$ cat src/rtl/centroid_scanner.sv
// centroid_scanner: walks the connected-components table after a frame, divides
// each label's x/y sums by its area with one shared restoring divider, and
// streams one centroid record per non-empty label on a valid/ready port.
module centroid_scanner #(
    parameter int unsigned LOC_W    = 32,
    parameter int unsigned COORD_W  = 16,
    parameter int unsigned ID_W     = 8,
    parameter int unsigned READ_LAT = 1
) (
    input  logic               clk,
    input  logic               reset_n,
    input  logic               start,
    input  logic [ID_W-1:0]    num_labels,
    output logic [ID_W-1:0]    obj_id,
    input  logic [LOC_W-1:0]   obj_area,
    input  logic [LOC_W-1:0]   obj_x,
    input  logic [LOC_W-1:0]   obj_y,
    output logic               c_valid,
    input  logic               c_ready,
    output logic [ID_W-1:0]    c_id,
    output logic [COORD_W-1:0] c_x,
    output logic [COORD_W-1:0] c_y,
    output logic [LOC_W-1:0]   c_area,
    output logic               busy,
    output logic               done
);

    localparam int unsigned CNT_W = (READ_LAT < 2) ? 1 : $clog2(READ_LAT + 1);
    localparam int unsigned BIT_W = $clog2(LOC_W);

    typedef enum logic [2:0] {
        StIdle, StWait, StLatch, StDivX, StDivY, StOut, StNext, StDone
    } state_e;

    state_e             state;
    logic [ID_W-1:0]    last;
    logic [CNT_W-1:0]   cnt;
    logic [BIT_W-1:0]   bit_cnt;
    logic [LOC_W-1:0]   area_q;
    logic [LOC_W-1:0]   y_q;
    logic [LOC_W-1:0]   rem;
    logic [LOC_W-1:0]   quo;

    logic [LOC_W:0]     rem_sh;
    logic               fits;
    logic [LOC_W-1:0]   rem_nxt;
    logic [LOC_W-1:0]   quo_nxt;
    logic [COORD_W-1:0] coord_sat;
    logic               last_bit;

    // One restoring-divide step: shift in the next numerator bit, subtract if it fits,
    // and saturate the finished quotient to the coordinate width.
    always_comb begin
        rem_sh    = {rem, quo[LOC_W-1]};
        fits      = rem_sh >= {1'b0, area_q};
        rem_nxt   = fits ? LOC_W'(rem_sh - {1'b0, area_q}) : rem_sh[LOC_W-1:0];
        quo_nxt   = {quo[LOC_W-2:0], fits};
        coord_sat = (|quo_nxt[LOC_W-1:COORD_W]) ? '1 : quo_nxt[COORD_W-1:0];
        last_bit  = bit_cnt == BIT_W'(LOC_W - 1);
    end

    // Scan sequencer, divider datapath and registered stream outputs.
    always_ff @(posedge clk or negedge reset_n) begin
        if (!reset_n) begin
            state   <= StIdle;
            last    <= '0;
            cnt     <= '0;
            bit_cnt <= '0;
            area_q  <= '0;
            y_q     <= '0;
            rem     <= '0;
            quo     <= '0;
            obj_id  <= '0;
            c_valid <= 1'b0;
            c_id    <= '0;
            c_x     <= '0;
            c_y     <= '0;
            c_area  <= '0;
            busy    <= 1'b0;
            done    <= 1'b0;
        end else begin
            unique case (state)
                StIdle: begin
                    obj_id <= '0;
                    if (start) begin
                        last <= num_labels;
                        busy <= 1'b1;
                        if (num_labels == '0) begin
                            done  <= 1'b1;
                            state <= StDone;
                        end else begin
                            obj_id <= ID_W'(1);
                            cnt    <= CNT_W'(READ_LAT);
                            state  <= StWait;
                        end
                    end
                end
                StWait: begin
                    cnt <= cnt - 1'b1;
                    if (cnt == CNT_W'(1)) state <= StLatch;
                end
                StLatch: begin
                    area_q <= obj_area;
                    y_q    <= obj_y;
                    if (obj_area == '0) begin
                        // Unused or merged label: nothing to emit.
                        state <= StNext;
                    end else begin
                        rem     <= '0;
                        quo     <= obj_x;
                        bit_cnt <= '0;
                        state   <= StDivX;
                    end
                end
                StDivX: begin
                    rem     <= rem_nxt;
                    quo     <= quo_nxt;
                    bit_cnt <= bit_cnt + 1'b1;
                    if (last_bit) begin
                        c_x     <= coord_sat;
                        rem     <= '0;
                        quo     <= y_q;
                        bit_cnt <= '0;
                        state   <= StDivY;
                    end
                end
                StDivY: begin
                    rem     <= rem_nxt;
                    quo     <= quo_nxt;
                    bit_cnt <= bit_cnt + 1'b1;
                    if (last_bit) begin
                        c_y     <= coord_sat;
                        c_id    <= obj_id;
                        c_area  <= area_q;
                        c_valid <= 1'b1;
                        state   <= StOut;
                    end
                end
                StOut: begin
                    if (c_ready) begin
                        c_valid <= 1'b0;
                        state   <= StNext;
                    end
                end
                StNext: begin
                    // Compare before increment so the top label id never wraps.
                    if (obj_id == last) begin
                        done  <= 1'b1;
                        state <= StDone;
                    end else begin
                        obj_id <= obj_id + 1'b1;
                        cnt    <= CNT_W'(READ_LAT);
                        state  <= StWait;
                    end
                end
                StDone: begin
                    done   <= 1'b0;
                    busy   <= 1'b0;
                    obj_id <= '0;
                    state  <= StIdle;
                end
                default: state <= StIdle;
            endcase
        end
    end

endmodule
$ cat config.mk
export PLATFORM = ihp-sg13g2
export DESIGN_NAME = centroid_scanner
export DESIGN_NICKNAME = d
export VERILOG_FILES = /design/src/rtl/centroid_scanner.sv
export SDC_FILE = /design/constraint.sdc
export NUM_CORES = 1
export LEC_CHECK = 0
export ABC_AREA = 1
export ABC_CLOCK_PERIOD_IN_PS = 3300
export BUFFER_PORTS_ARGS = -buffer_cell sg13g2_buf_4
export CORE_ASPECT_RATIO = 1.5
export CORE_UTILIZATION = 30
export CTS_BUF_LIST = sg13g2_buf_16
export DETAILED_ROUTE_END_ITERATION = 8
export MAX_ROUTING_LAYER = Metal4
export SYNTH_ARGS = -nofsm -noshare
export SYNTH_HDL_FRONTEND = slang
export SYNTH_SLANG_ARGS = --single-unit
$ cat constraint.sdc
create_clock -name clk -period 3.3 [get_ports clk]
set_clock_uncertainty 0.2 [all_clocks]
set_input_delay 0.66 -clock clk [delete_from_list [all_inputs] [get_ports clk]]
set_output_delay 0.66 -clock clk [all_outputs]
set_load 0.005 [all_outputs]
$ cat ihp-sg13g2_excerpts/config.mk
# From ihp-sg13g2/config.mk (excerpt)
# The design's config.mk overrides what is set with ?=.
export DONT_USE_CELLS += \
sg13g2_lgcp_1 \
sg13g2_sighold \
sg13g2_slgcp_1 \
sg13g2_dfrbp_2
export MIN_ROUTING_LAYER    ?= Metal2
export MAX_ROUTING_LAYER    ?= Metal5
$ cat ihp-sg13g2_excerpts/tech.lef
# From ihp-sg13g2/lef/sg13g2_tech.lef (excerpt)
LAYER Metal2
  TYPE ROUTING ;
  DIRECTION VERTICAL ;
  PITCH 0.48 ;
  WIDTH 0.20 ;
END Metal2
LAYER Metal3
  TYPE ROUTING ;
  DIRECTION HORIZONTAL ;
  PITCH 0.42 ;
  WIDTH 0.20 ;
END Metal3
LAYER Metal4
  TYPE ROUTING ;
  DIRECTION VERTICAL ;
  PITCH 0.48 ;
  WIDTH 0.20 ;
END Metal4
LAYER Metal5
  TYPE ROUTING ;
  DIRECTION HORIZONTAL ;
  PITCH 0.42 ;
  WIDTH 0.20 ;
END Metal5
# From ihp-sg13g2/lef/sg13g2_stdcell.lef (excerpt)
SITE CoreSite
  CLASS CORE ;
  SIZE 0.48 BY 3.78 ;
END CoreSite
$ cat ihp-sg13g2_excerpts/setRC.tcl
# From ihp-sg13g2/setRC.tcl (excerpt)
# kohm/um and pF/um, for estimates until the routed wires are extracted.
set_layer_rc -layer Metal2 -resistance 2.53519E-03 -capacitance 1.69121E-04
set_layer_rc -layer Metal3 -resistance 1.54329E-03 -capacitance 1.82832E-04
set_layer_rc -layer Metal4 -resistance 6.31424E-04 -capacitance 1.66454E-04
set_layer_rc -layer Metal5 -resistance 6.84051E-04 -capacitance 8.57431E-05
set_wire_rc -signal -resistance 2.07259E-03 -capacitance 1.73072E-04
set_wire_rc -clock -resistance 2.48603E-03 -capacitance 1.44812E-04
$ cat ihp-sg13g2_excerpts/cells.lib
/* Excerpt of the cell library that the flow read, with its values unchanged. It holds, for a
   selection of cell families, the type with the most instances after synthesis (run 1). Some cells
   of the worst setup path after synthesis (run 1) are included. Delay tables are given for some
   arcs of that path, cut to the rows and columns near its slews and loads. Other cells, attributes
   and tables are omitted. */
/* ihp-sg13g2/lib/sg13g2_stdcell_typ_1p20V_25C.lib */
library (sg13g2_stdcell_typ_1p20V_25C) {
  delay_model : table_lookup;
  capacitive_load_unit (1,pf);
  leakage_power_unit : "1pW";
  time_unit : "1ns";
  voltage_unit : "1V";
  nom_temperature : 25;
  nom_voltage : 1.2;
  operating_conditions (sg13g2_stdcell_typ_1p20V_25C) {
    process : 1;
    temperature : 25;
    voltage : 1.2;
  }
  lu_table_template (TIMING_DELAY_7x7ds1) {
    variable_1 : input_net_transition;
    variable_2 : total_output_net_capacitance;
  }
  cell (sg13g2_dfrbpq_1) {
    area : 48.9888;
    cell_leakage_power : 510.516;
    pin (Q) {
      direction : "output";
      function : "IQ";
      timing () {
        related_pin : "CLK";
        timing_sense : non_unate;
        timing_type : rising_edge;
        cell_rise (TIMING_DELAY_7x7ds1) {
          index_1 ("0.0186, 0.0966");
          index_2 ("0.001, 0.0234");
          values ( \
            "0.156312, 0.221556", \
            "0.193883, 0.259702" \
          );
        }
      }
    }
    pin (CLK) {
      direction : "input";
      capacitance : 0.00276968;
      rise_capacitance : 0.00296935;
      fall_capacitance : 0.00253673;
    }
    pin (D) {
      direction : "input";
      capacitance : 0.00141962;
      rise_capacitance : 0.00140953;
      fall_capacitance : 0.00142972;
    }
    pin (RESET_B) {
      direction : "input";
      capacitance : 0.00508666;
      rise_capacitance : 0.00509659;
      fall_capacitance : 0.00507838;
    }
    ff (IQ,IQN) {
      clear : "RESET_B'";
      clocked_on : "CLK";
      next_state : "D";
    }
  }
  cell (sg13g2_inv_1) {
    area : 5.4432;
    cell_leakage_power : 63.0032;
    pin (Y) {
      direction : "output";
      function : "!(A)";
    }
    pin (A) {
      direction : "input";
      capacitance : 0.00286745;
      rise_capacitance : 0.0029192;
      fall_capacitance : 0.00281571;
    }
  }
  cell (sg13g2_inv_2) {
    area : 7.2576;
    pin (Y) {
      direction : "output";
      function : "!(A)";
      timing () {
        related_pin : "A";
        timing_sense : negative_unate;
        timing_type : combinational;
        cell_fall (TIMING_DELAY_7x7ds1) {
          index_1 ("0.0966, 0.174, 0.3294");
          index_2 ("0.001, 0.0468");
          values ( \
            "0.0342181, 0.117249", \
            "0.0429622, 0.15119", \
            "0.0539328, 0.201876" \
          );
        }
      }
    }
    pin (A) {
      direction : "input";
      capacitance : 0.00567488;
      rise_capacitance : 0.0057764;
      fall_capacitance : 0.00557335;
    }
  }
  cell (sg13g2_nand2_1) {
    area : 7.2576;
    cell_leakage_power : 81.2456;
    pin (Y) {
      direction : "output";
      function : "!(A*B)";
    }
    pin (A) {
      direction : "input";
      capacitance : 0.00288593;
      rise_capacitance : 0.00292764;
      fall_capacitance : 0.00284422;
    }
    pin (B) {
      direction : "input";
      capacitance : 0.00297812;
      rise_capacitance : 0.00309603;
      fall_capacitance : 0.0028602;
    }
  }
  cell (sg13g2_nand2_2) {
    area : 10.8864;
    pin (Y) {
      direction : "output";
      function : "!(A*B)";
      timing () {
        related_pin : "A";
        timing_sense : negative_unate;
        timing_type : combinational;
        cell_fall (TIMING_DELAY_7x7ds1) {
          index_1 ("0.0186, 0.0966");
          index_2 ("0.001, 0.0468");
          values ( \
            "0.027759, 0.128487", \
            "0.0486642, 0.169885" \
          );
        }
      }
    }
    pin (A) {
      direction : "input";
      capacitance : 0.00559162;
      rise_capacitance : 0.00568422;
      fall_capacitance : 0.00549903;
    }
    pin (B) {
      direction : "input";
      capacitance : 0.00571313;
      rise_capacitance : 0.00595231;
      fall_capacitance : 0.00547395;
    }
  }
  cell (sg13g2_nor2_1) {
    area : 7.2576;
    cell_leakage_power : 82.9235;
    pin (Y) {
      direction : "output";
      function : "!(A+B)";
    }
    pin (A) {
      direction : "input";
      capacitance : 0.00304068;
      rise_capacitance : 0.00301218;
      fall_capacitance : 0.00306918;
    }
    pin (B) {
      direction : "input";
      capacitance : 0.00291906;
      rise_capacitance : 0.00299277;
      fall_capacitance : 0.00284534;
    }
  }
  cell (sg13g2_o21ai_1) {
    area : 9.072;
    pin (Y) {
      direction : "output";
      function : "!((A1+A2)*B1)";
      timing () {
        related_pin : "A1";
        timing_sense : negative_unate;
        timing_type : combinational;
        cell_rise (TIMING_DELAY_7x7ds1) {
          index_1 ("0.0186, 0.0966");
          index_2 ("0.001, 0.0234, 0.039");
          values ( \
            "0.0668415, 0.223627, 0.330984", \
            "0.0953483, 0.256032, 0.363672" \
          );
        }
      }
    }
    pin (A1) {
      direction : "input";
      capacitance : 0.00337155;
      rise_capacitance : 0.00346418;
      fall_capacitance : 0.00327892;
    }
    pin (A2) {
      direction : "input";
      capacitance : 0.0033406;
      rise_capacitance : 0.00352754;
      fall_capacitance : 0.00315366;
    }
    pin (B1) {
      direction : "input";
      capacitance : 0.00320963;
      rise_capacitance : 0.00329962;
      fall_capacitance : 0.00311964;
    }
  }
  cell (sg13g2_xnor2_1) {
    area : 14.5152;
    pin (Y) {
      direction : "output";
      function : "!(A^B)";
      timing () {
        related_pin : "A";
        timing_sense : non_unate;
        timing_type : combinational;
        cell_rise (TIMING_DELAY_7x7ds1) {
          index_1 ("0.0186, 0.0966");
          index_2 ("0.001, 0.0234");
          values ( \
            "0.0543961, 0.186415", \
            "0.0819378, 0.218583" \
          );
        }
      }
    }
    pin (A) {
      direction : "input";
      capacitance : 0.00562179;
      rise_capacitance : 0.00565498;
      fall_capacitance : 0.0055886;
    }
    pin (B) {
      direction : "input";
      capacitance : 0.00508831;
      rise_capacitance : 0.00510961;
      fall_capacitance : 0.00506701;
    }
  }
}
Word-level counts from Yosys, hierarchy flattened:

Cells that the tools add are included.

* register bits after elaboration: 228
* input port bits: 108
* logic and storage cells: 96
* output and inout port bits: 83

* mux-type cells: 37
* reductions and logical operators: 19
* add/sub/neg operators: 4
* $lt $le $gt $ge: 1
* equal/unequal tests: 19

Operators with widths (number)
* 32-bit case mux with 3 select lines: 2
* 32-bit two-way mux: 5
* 33-bit by 32-bit greater-or-equal comparator with 1-bit output: 1
* 32-bit logical NOT: 1
* 32-bit subtractor: 1
* 3-bit two-way mux: 8
* 3-bit case mux with 8 select lines: 1
* 8-bit case mux with 3 select lines: 1
* 2-bit != test (second input constant): 10
* 16-bit two-way mux: 1
* 16-bit OR reduction: 1
* 5-bit case mux with 3 select lines: 1
* 3-bit == test (second input constant): 4
* 2-bit AND reduction: 6
* 1-bit two-way mux: 11
* 5-bit two-way mux: 2
* 3-bit nonzero test: 3
* 8-bit by 1-bit adder with 8-bit output (second input constant): 1
* 8-bit == test: 1
* 8-bit logical NOT: 1
* 8-bit two-way mux: 1
* 4-bit AND reduction: 2
* 3-bit by 2-bit == test with 1-bit output (second input constant): 2
* 1-bit case mux with 3 select lines: 2
* other kinds (9): 11

Logic depth before layout (Yosys ltp):

Gate-level depths: netlist (run 1).

* word-level depth: 4
* depth in mapped cells: 36

Least setup slack after synthesis (run 1):

Ideal clock, no wire load.

* kind: flip-flop to flip-flop
* start point: reg rem[1]
* end point: reg rem[30]
* buffers on the path: 2
* stages on the path, launching flop included: 35
* path slack: 0.609 ns
* required time: 2.982 ns
* arrival time: 2.373 ns
* library setup time: 0.118 ns
* clock period less this slack: 2.691 ns
* path through: dfrbpq_1 > xnor2_1 > inv_2 > o21ai_1 > nand2_1 > nand2_2 > nand3_1 > nand2_2 > nand3_1 > nand2_2 > nand3_1 > nand2_2 > nand3_1 > nand2_2 > nand3_1 > nand2_2 > nand3_1 > nand2_2 > nand3_1 > nand2_2 > nand3_1 > nand2_2 > nand2_2 > nand2_2 > nand2_2 > nand2_2 > nand2_2 > nand2_2 > o21ai_1 > nand2_2 > buf_16 > buf_16 > nand3_1 > nand2_1 > nand2_2

* longest elaborated chain between the ends: 4

Ends and longest elaborated chain
* start, declared: line 41 `logic [LOC_W-1:0] rem;`
* start signal, assigned: line 116 `rem <= rem_nxt;`
* start signal, assigned: line 128 `rem <= rem_nxt;`
* 32-bit subtractor or 33-bit by 32-bit greater-or-equal comparator with 1-bit output (tied branches): line 56, 55
* 32-bit two-way mux (*): line 56 `rem_nxt = fits ? LOC_W'(rem_sh - {1'b0, area_q}) : rem_sh[LOC_W-1:0];`
* 32-bit two-way mux: line 119 `if (last_bit) begin`
* 32-bit case mux with 3 select lines (*): line 82 `unique case (state)`

Mark *: on every way between the ends. The rest lies on a longest branch, timed or not.
A chain may end at the register's enable or synchronous reset.

Final worst setup path (run 1):

* start point: reg rem[0]
* end point: reg rem[30]

The elaborated chain is that of the path after synthesis.

The excerpt's cells in the synthesized netlist (run 1):

Instances and area
* dfrbpq_1: number 228, area of all instances 11169.4 um^2
* nand2_1: number 159, area of all instances 1154.0 um^2
* nor2_1: number 130, area of all instances 943.5 um^2
* inv_1: number 117, area of all instances 636.9 um^2
* o21ai_1: number 95, area of all instances 861.8 um^2
* xnor2_1: number 23, area of all instances 333.8 um^2
* nand2_2: number 20, area of all instances 217.7 um^2
* inv_2: number 4, area of all instances 29.0 um^2
* types not in the excerpt (25): number 456, area of all instances 5614.0 um^2
* total: number 1232, area of all instances 20960.2 um^2

Worst setup path after synthesis (run 1), arc by arc:

Ideal clock, no wire load.

* kind: flip-flop to flip-flop
* launch clock arrival: 0.0000 ns

Arcs
* dfrbpq_1: pins CLK -> Q, edges rise -> rise, input transition 0.0000 ns, load 0.0154 pF, cell delay 0.1891 ns
* xnor2_1: pins A -> Y, edges rise -> rise, input transition 0.0723 ns, load 0.0081 pF, cell delay 0.1160 ns
* inv_2: pins A -> Y, edges rise -> fall, input transition 0.1017 ns, load 0.0061 pF, cell delay 0.0443 ns
* o21ai_1: pins A1 -> Y, edges fall -> rise, input transition 0.0298 ns, load 0.0029 pF, cell delay 0.0845 ns
* nand2_1: pins A -> Y, edges rise -> fall, input transition 0.0706 ns, load 0.0055 pF, cell delay 0.0667 ns
* nand2_2: pins A -> Y, edges fall -> rise, input transition 0.0523 ns, load 0.0059 pF, cell delay 0.0367 ns
* nand3_1: pins A -> Y, edges rise -> fall, input transition 0.0298 ns, load 0.0084 pF, cell delay 0.0932 ns
* nand2_2: pins A -> Y, edges fall -> rise, input transition 0.0958 ns, load 0.0059 pF, cell delay 0.0484 ns
* nand3_1: pins A -> Y, edges rise -> fall, input transition 0.0376 ns, load 0.0084 pF, cell delay 0.0961 ns
* nand2_2: pins A -> Y, edges fall -> rise, input transition 0.0957 ns, load 0.0059 pF, cell delay 0.0484 ns
* nand3_1: pins A -> Y, edges rise -> fall, input transition 0.0375 ns, load 0.0084 pF, cell delay 0.0961 ns
* nand2_2: pins A -> Y, edges fall -> rise, input transition 0.0957 ns, load 0.0059 pF, cell delay 0.0484 ns
* [11 not listed]
* nand2_2: pins A -> Y, edges fall -> rise, input transition 0.0350 ns, load 0.0137 pF, cell delay 0.0441 ns
* nand2_2: pins A -> Y, edges rise -> fall, input transition 0.0527 ns, load 0.0055 pF, cell delay 0.0477 ns
* nand2_2: pins A -> Y, edges fall -> rise, input transition 0.0353 ns, load 0.0108 pF, cell delay 0.0397 ns
* nand2_2: pins A -> Y, edges rise -> fall, input transition 0.0433 ns, load 0.0055 pF, cell delay 0.0449 ns
* nand2_2: pins A -> Y, edges fall -> rise, input transition 0.0341 ns, load 0.0084 pF, cell delay 0.0356 ns
* o21ai_1: pins B1 -> Y, edges rise -> fall, input transition 0.0388 ns, load 0.0055 pF, cell delay 0.0560 ns
* nand2_2: pins A -> Y, edges fall -> rise, input transition 0.0581 ns, load 0.0173 pF, cell delay 0.0578 ns
* buf_16: pins A -> X, edges rise -> rise, input transition 0.0550 ns, load 0.0927 pF, cell delay 0.0918 ns
* buf_16: pins A -> X, edges rise -> rise, input transition 0.0382 ns, load 0.0416 pF, cell delay 0.0735 ns
* nand3_1: pins C -> Y, edges rise -> fall, input transition 0.0252 ns, load 0.0028 pF, cell delay 0.0705 ns
* nand2_1: pins A -> Y, edges fall -> rise, input transition 0.0508 ns, load 0.0057 pF, cell delay 0.0467 ns
* nand2_2: pins A -> Y, edges rise -> fall, input transition 0.0404 ns, load 0.0014 pF, cell delay 0.0346 ns

* arrival time: 2.3727 ns
* required time: 2.9816 ns
* path slack: 0.6089 ns

==> out/qor.json, run 1 <==
{
  "job": {
    "max_cap_violations": 0
  },
  "cells_and_area": {
    "seq_area_sq_mm": 0.01118,
    "area_growth_pct": 24.64,
    "ratio_of_cells_with_drive_above_1_in_the_final_layout_pct": 20.57,
    "post-route-cell-area_sq_mm": 0.02613,
    "fillers": 4321,
    "num-nets-final": 1662,
    "multiInputGateArea_sq_mm": 0.008352,
    "antenna_cells": 0
  },
  "setup_path": {
    "crit_buf_inv": 3,
    "rr_worst_depth": 35,
    "cp-startpoint": "rem[0]",
    "critical_path.most_common_cell": "sg13g2_nand2_2",
    "startpoint_kind_of_the_worst_setup_timing_path": "flip-flop",
    "critical_path_cell_count": 35,
    "crit_fanout": 7,
    "crit_type": "reg -> reg",
    "critical_path.reg2reg.endpoint": "rem[30]",
    "worst_ep_required_time_ps": 3250,
    "critPathCapture": "rem[30]",
    "cpLargestDelayFamily": "simple AND/OR/NAND/NOR gates",
    "timing.critical_path.arrival_ps": 3060,
    "critPathMaxStageDelay_ps": 200,
    "crit_path_end_kind": "flip-flop",
    "reg2reg_slack_ps": 180,
    "reg2reg_from": "rem[0]",
    "slowest_stage": "sg13g2_dfrbpq_2"
  },
  "pwr": {
    "comb_power_share_pct": 32.2,
    "cellInternalPower_mw": 8.544,
    "vdd.ir_drop.worst_v": 0.007242,
    "switching_power_mw": 3.466,
    "clkPwrFrac_pct": 22.5,
    "power.switching_fraction_pct": 28.85,
    "power.static_leakage_nw": 2878,
    "share_seq_of_total_power_pct": 45.3,
    "total_power_mw": 12.01,
    "power-per-cell-area_mw_per_mm2": 459.8
  },
  "global_route": {
    "grtUsageTotal_pct": 8.975,
    "grt_pass1_vias": 9677,
    "grt_util_metal3_pct": 10.27,
    "grt_overflow_total": 0,
    "grt_use_metal2_pct": 16.34,
    "grt_start_max_net_pins": 9,
    "globalRoute.busiestLayer": "Metal2",
    "use_metal4_pct": 0,
    "grt_first_pass_wirelength_mm": 68.05,
    "grt_antenna_before_repair": 0
  },
  "floorplanning": {
    "core_sq_mm": 0.06925,
    "die-height_microns": 358.7,
    "total_die_area_sq_mm": 0.08998,
    "starting_density_of_the_core_pct": 30.27,
    "die_width_microns": 250.8,
    "rows": 85,
    "tapcell.inserted": 0,
    "num_io_pins": 191
  },
  "timing": {
    "final.setup.worst_slack_ps": 184.0,
    "drv_fanout": 0,
    "final_period_minus_worst_setup_slack_ps": 3116,
    "finalHoldViolations": 0,
    "final.setup.tns_ps": 0,
    "relSlewSlack_pct": 70.42,
    "finalSetupViolations": 0,
    "max_slew.worst_pin.slew_ps": 741.7,
    "drv_slew": 0,
    "clock.fmax_mhz": 320.9,
    "finalCritPeriodShare_pct": 94.42
  },
  "yosys": {
    "synth-xor-area-share_pct": 2.424,
    "synthMostInstantiatedCell": "sg13g2_dfrbpq_1",
    "synth_top_cells_by_area": "sg13g2_dfrbpq_1, sg13g2_mux2_1, sg13g2_nand2_1",
    "synth_nets": 1340,
    "largest_family_of_logic_cells_by_synthesized_area": "simple AND/OR/NAND/NOR gates",
    "yosysTopAreaCellShare_pct": 53.29,
    "synth.cell_area_sq_mm": 0.02096,
    "synth_simple_gate_area_share_pct": 15.82,
    "yosys.cell_types.count": 33,
    "ys.flop_type": "sg13g2_dfrbpq_1",
    "synth_compound_gate_area_share_pct": 12.85,
    "yosys_warnings": 1,
    "post_synth_inst_count": 1232,
    "synth.yosys.seq_area_share_pct": 53.29,
    "yosysTopAreaCell": "sg13g2_dfrbpq_1",
    "yosys_register_bits": 228,
    "synth.top_cells.by_count": "sg13g2_dfrbpq_1, sg13g2_nand2_1, sg13g2_nor2_1, sg13g2_inv_1, sg13g2_a21oi_1",
    "muxShareOfSynthArea_pct": 8.674,
    "synth_area_per_cell_sq_um": 17.01
  },
  "place": {
    "place.port_buffers": 190,
    "gp_congestion": 0.6407,
    "pre_cts_ws_ps": 147.8,
    "postPlaceCellArea_sq_mm": 0.02399,
    "hpwl_mm": 35.77
  },
  "run_status": {
    "result_of_the_run": "finished, final reports clean"
  },
  "cts": {
    "clk-insertion-delay-late_ps": 260,
    "cts_sinks": 228,
    "clockBufferDepth": 3,
    "cts_hold_buffers": 0,
    "cts_tree": "done",
    "cts_root_cell": "sg13g2_buf_16",
    "clock_tree.htree_level_count": 3,
    "cts.clk_slew.worst_paths_ps": 20,
    "clock_buffer_count_from_cts": 38
  },
  "detailed_routing": {
    "route.final.wire_length_mm": 45.23,
    "antenna_left": 0,
    "drt_drc_violations_left": 0,
    "detail_route.iter0.violations": 315,
    "dr_total_vias": 9305,
    "vias_per_cell": 5.980,
    "detailedRoute.firstPassIterationCount": 6,
    "route.detailed.wl_per_inst_microns": 29.07
  },
  "worst_hold_path": {
    "holdCritPathClass": "reg -> reg"
  }
}
registers in the layout, indices dropped and copies added (netlist names):
signal / cells
area_q: 32
c_area: 32
quo: 32
rem: 32
y_q: 32
c_x: 16
c_y: 16
c_id: 8
last: 8
obj_id: 8
bit_cnt: 5
state: 3
busy: 1
c_valid: 1
cnt: 1
done: 1
power groups by stage:
stage	clock network, mW	registers, mW	logic, mW
3_5_place_dp	0	5.47	3.67
4_1_cts	2.73	5.44	3.68
5_1_grt	2.83	5.52	4.35
3_3_place_gp	0	5.45	3.59
2_1_floorplan	0	5.31	3.05
6_report	2.70	5.44	3.87
cell usage in the layout, fill, tap and decap left out, types with 2 or more instances in the layout:
| cell | count |
|---|---|
| sg13g2_buf_1 | 129 |
| sg13g2_a21oi_2 | 26 |
| sg13g2_dfrbpq_2 | 5 |
| sg13g2_nand2_1 | 157 |
| sg13g2_a22oi_1 | 41 |
| sg13g2_a221oi_1 | 3 |
| sg13g2_dfrbpq_1 | 223 |
| sg13g2_a21oi_1 | 100 |
| sg13g2_nand2_2 | 22 |
| sg13g2_nor3_1 | 7 |
| sg13g2_a21o_1 | 5 |
| sg13g2_and2_1 | 2 |
| sg13g2_inv_2 | 3 |
| sg13g2_xnor2_1 | 23 |
| sg13g2_buf_2 | 17 |
| sg13g2_nor2_1 | 130 |
| sg13g2_nor2b_1 | 16 |
| sg13g2_inv_1 | 117 |
| sg13g2_nand3_1 | 27 |
| sg13g2_o21ai_1 | 95 |
| sg13g2_nor4_1 | 11 |
| sg13g2_xor2_1 | 12 |
| sg13g2_buf_16 | 41 |
| sg13g2_inv_4 | 2 |
| sg13g2_mux2_2 | 2 |
| sg13g2_nand4_1 | 7 |
| sg13g2_buf_4 | 193 |
| sg13g2_buf_8 | 7 |
| sg13g2_mux2_1 | 98 |
| sg13g2_nand2b_1 | 29 |
through the flow:
step	cells	hold slack, ps	util, %
finish	1556	94.84	37.73
global route	1556	120.3	37.73
CTS	1530	98.72	37.35
detailed placement	1488	89.80	34.65
global placement	1488	72.01	34.65
floorplan	1232	60.06	-
cell type report:
type,instances,area share [%]
Sequential cell,228,42.78
Multi-Input combinational cell,819,31.97
Timing Repair Buffer,346,15.53
Clock buffer,41,7.118
Inverter,121,2.562
Clock inverter,1,0.04167
worst min-delay path by stage:
| stage | start | end | slack [ps] | cells after the start |
|---|---|---|---|---|
| floorplan | cnt | cnt | 60 | 1 |
| global placement | cnt | cnt | 70 | 1 |
| CTS | cnt | cnt | 100 | 1 |
| detailed placement | cnt | cnt | 90 | 1 |
| finish | cnt | cnt | 90 | 1 |
| global route | bit_cnt[2] | bit_cnt[2] | 120 | 2 |
repair_timing:
action / CTS / global route
gates resized for setup: 0 / 19
setup buffers: 0 / 26
endpoints found under the setup margin: 0 / 31
kinds of logic after synthesis:
family                    Yosys count
and+or+nand+nor                   414
AOI/OAI and AO/OA                 270
DFF                               228
buffers and inverters             185
muxes                             100
xor gates and xnor gates           35
layer usage:
layer,up-vias,wire (microns)
Metal5,-,0
Metal4,0,733
Metal2,4256,24680
Metal3,106,19820
Metal1,4943,-
Note: power is estimated with default switching activity, not from simulation.
==> inputs of run 2 (changes only) <==
--- a/config.mk
+++ b/config.mk
@@ -9,6 +9,7 @@
 export ABC_CLOCK_PERIOD_IN_PS = 3300
 export BUFFER_PORTS_ARGS = -buffer_cell sg13g2_buf_4
 export CORE_ASPECT_RATIO = 1.5
+export CORE_MARGIN = 20
 export CORE_UTILIZATION = 30
 export CTS_BUF_LIST = sg13g2_buf_16
 export DETAILED_ROUTE_END_ITERATION = 8
==> out/qor.json, run 2 (same netlist as run 1, synthesis figures left out) <==
{
  "detailed_routing": {
    "detailedRoute.firstPassIterationCount": 5,
    "antenna_left": 0,
    "route.detailed.wl_per_inst_microns": 29.30,
    "route.final.wire_length_mm": 45.15,
    "drt_drc_violations_left": 0,
    "detail_route.iter0.violations": 389,
    "dr_total_vias": 9173,
    "vias_per_cell": 5.953
  },
  "worst_hold_path": {
    "hold_path_startpoint": "cnt",
    "hold_end": "cnt",
    "holdCritPathClass": "reg -> reg",
    "min_path_cells": 1
  },
  "setup_path": {
    "timing.critical_path.arrival_ps": 3010,
    "rr_worst_depth": 35,
    "reg2reg_from": "rem[0]",
    "startpoint_kind_of_the_worst_setup_timing_path": "flip-flop",
    "crit_fanout": 7,
    "slowest_stage": "sg13g2_dfrbpq_2",
    "reg2reg_slack_ps": 230,
    "critPathMaxStageDelay_ps": 200,
    "crit_type": "reg -> reg",
    "cp-startpoint": "rem[0]",
    "crit_path_end_kind": "flip-flop",
    "worst_ep_required_time_ps": 3240,
    "critical_path.most_common_cell": "sg13g2_nand2_2",
    "critical_path.reg2reg.endpoint": "rem[22]"
  },
  "floorplanning": {
    "core_sq_mm": 0.06843,
    "total_die_area_sq_mm": 0.09305,
    "num_io_pins": 191,
    "die-height_microns": 363.7,
    "tapcell.inserted": 0,
    "die_width_microns": 255.8,
    "starting_density_of_the_core_pct": 30.63,
    "rows": 84
  },
  "cells_and_area": {
    "layout_common_cells": "sg13g2_dfrbpq_1, sg13g2_buf_4, sg13g2_nand2_1",
    "layout.cells.most_common": "sg13g2_dfrbpq_1",
    "antenna_cells": 0,
    "layout.cells.non_filler": 1541,
    "num-nets-final": 1647,
    "area_growth_pct": 24.21,
    "ratio_of_cells_with_drive_above_1_in_the_final_layout_pct": 20.70
  },
  "place": {
    "place.port_buffers": 190,
    "hpwl_mm": 35.90,
    "dp_cells": 1480,
    "gp_congestion": 0.6729
  },
  "timing": {
    "max_slew.worst_pin.slew_ps": 697.3,
    "finalCritPeriodShare_pct": 93.05,
    "finalSetupViolations": 0,
    "drv_fanout": 0,
    "drv_slew": 0,
    "finalHoldViolations": 0,
    "relSlewSlack_pct": 72.19,
    "worst_hold_check_slack_ps": 91.61,
    "final_period_minus_worst_setup_slack_ps": 3071,
    "clock.fmax_mhz": 325.7
  },
  "cts": {
    "cts_root_cell": "sg13g2_buf_16",
    "clockBufferDepth": 3,
    "cts_hold_buffers": 0,
    "cts_sinks": 228,
    "clock_buffer_count_from_cts": 38,
    "clock_tree.htree_level_count": 3,
    "clk-insertion-delay-late_ps": 260,
    "cts_tree": "done",
    "cts.clk_slew.worst_paths_ps": 20
  },
  "global_route": {
    "grt_first_pass_wirelength_mm": 68.32,
    "grt_pass1_vias": 9553,
    "grt_antenna_before_repair": 0,
    "grtUsageTotal_pct": 8.795,
    "grt_start_max_net_pins": 9,
    "grt_overflow_total": 0
  },
  "job": {
    "max_cap_violations": 0
  },
  "pwr": {
    "total_power_mw": 11.99,
    "power.static_leakage_nw": 2829,
    "power-per-cell-area_mw_per_mm2": 460.3,
    "vdd.ir_drop.worst_v": 0.009133
  },
  "run_status": {
    "result_of_the_run": "finished, final reports clean"
  }
}
==> run 2: changes by cell type in the layout (fill, tap and decap cells not counted), sizes merged <==
cell / change
buf: -15
==> run 2: routing by layer <==
layer   GRT usage [%]  vias to the layer above  routed length, microns
Metal1              -                     4918                       -
Metal2          15.98                     4129                   24390
Metal3          10.05                      126                   20020
Metal4        0.02326                        0                     742
Metal5              -                        -                       0
==> run 2: where the power goes <==
part	switching, mW	internal [mW]
Clock	0.875	1.81
Combinational	2.19	1.67
Sequential	0.400	5.04
Total	3.46	8.52
==> run 2: final cells by class <==
| type | instances | area [sq um] |
|---|---|---|
| inverters | 121 | 665.9 |
| clock inverters | 1 | 10.89 |
| repair buffers | 331 | 3964 |
| multi-input cells | 819 | 8359 |
| flip-flops and latches | 228 | 11180 |
| fillers | 4259 | 42400 |
| clock buffers | 41 | 1860 |
==> run 2: through the flow <==
stage	setup slack, ps	setup TNS (ps)	utilization (%)	instance area [sq um]
finish	229.2	0	38.05	26040
global route	-27.20	-163.6	38.05	26040
CTS	143.8	0	37.73	25820
detailed placement	154.7	0	35.00	23950
global placement	213.7	0	35.00	23950
floorplan	608.9	0	-	20960
==> run 2: critical path: cells and delay by family, from the launching register on <==
family                 cells  cell delay (ps)
buffers and inverters      3              260
and+or+nand+nor           27             1900
AOI/OAI and AO/OA          5              360
DFF                        1              200
==> run 2: timing repair <==
| item | CTS | global route |
|---|---|---|
| setup endpoints to repair | 0 | 31 |
| resized for setup | 0 | 21 |
| setup buffers | 0 | 19 |
==> run 2: worst max path at each step <==
stage | endpoint | slack, ps | depth (start not counted)
2_1_floorplan | rem[30] | 610 | 34
3_3_place_gp | rem[14] | 210 | 34
3_5_place_dp | rem[14] | 150 | 34
4_1_cts | rem[7] | 140 | 34
5_1_grt | rem[7] | -30 | 35
6_report | rem[22] | 230 | 35
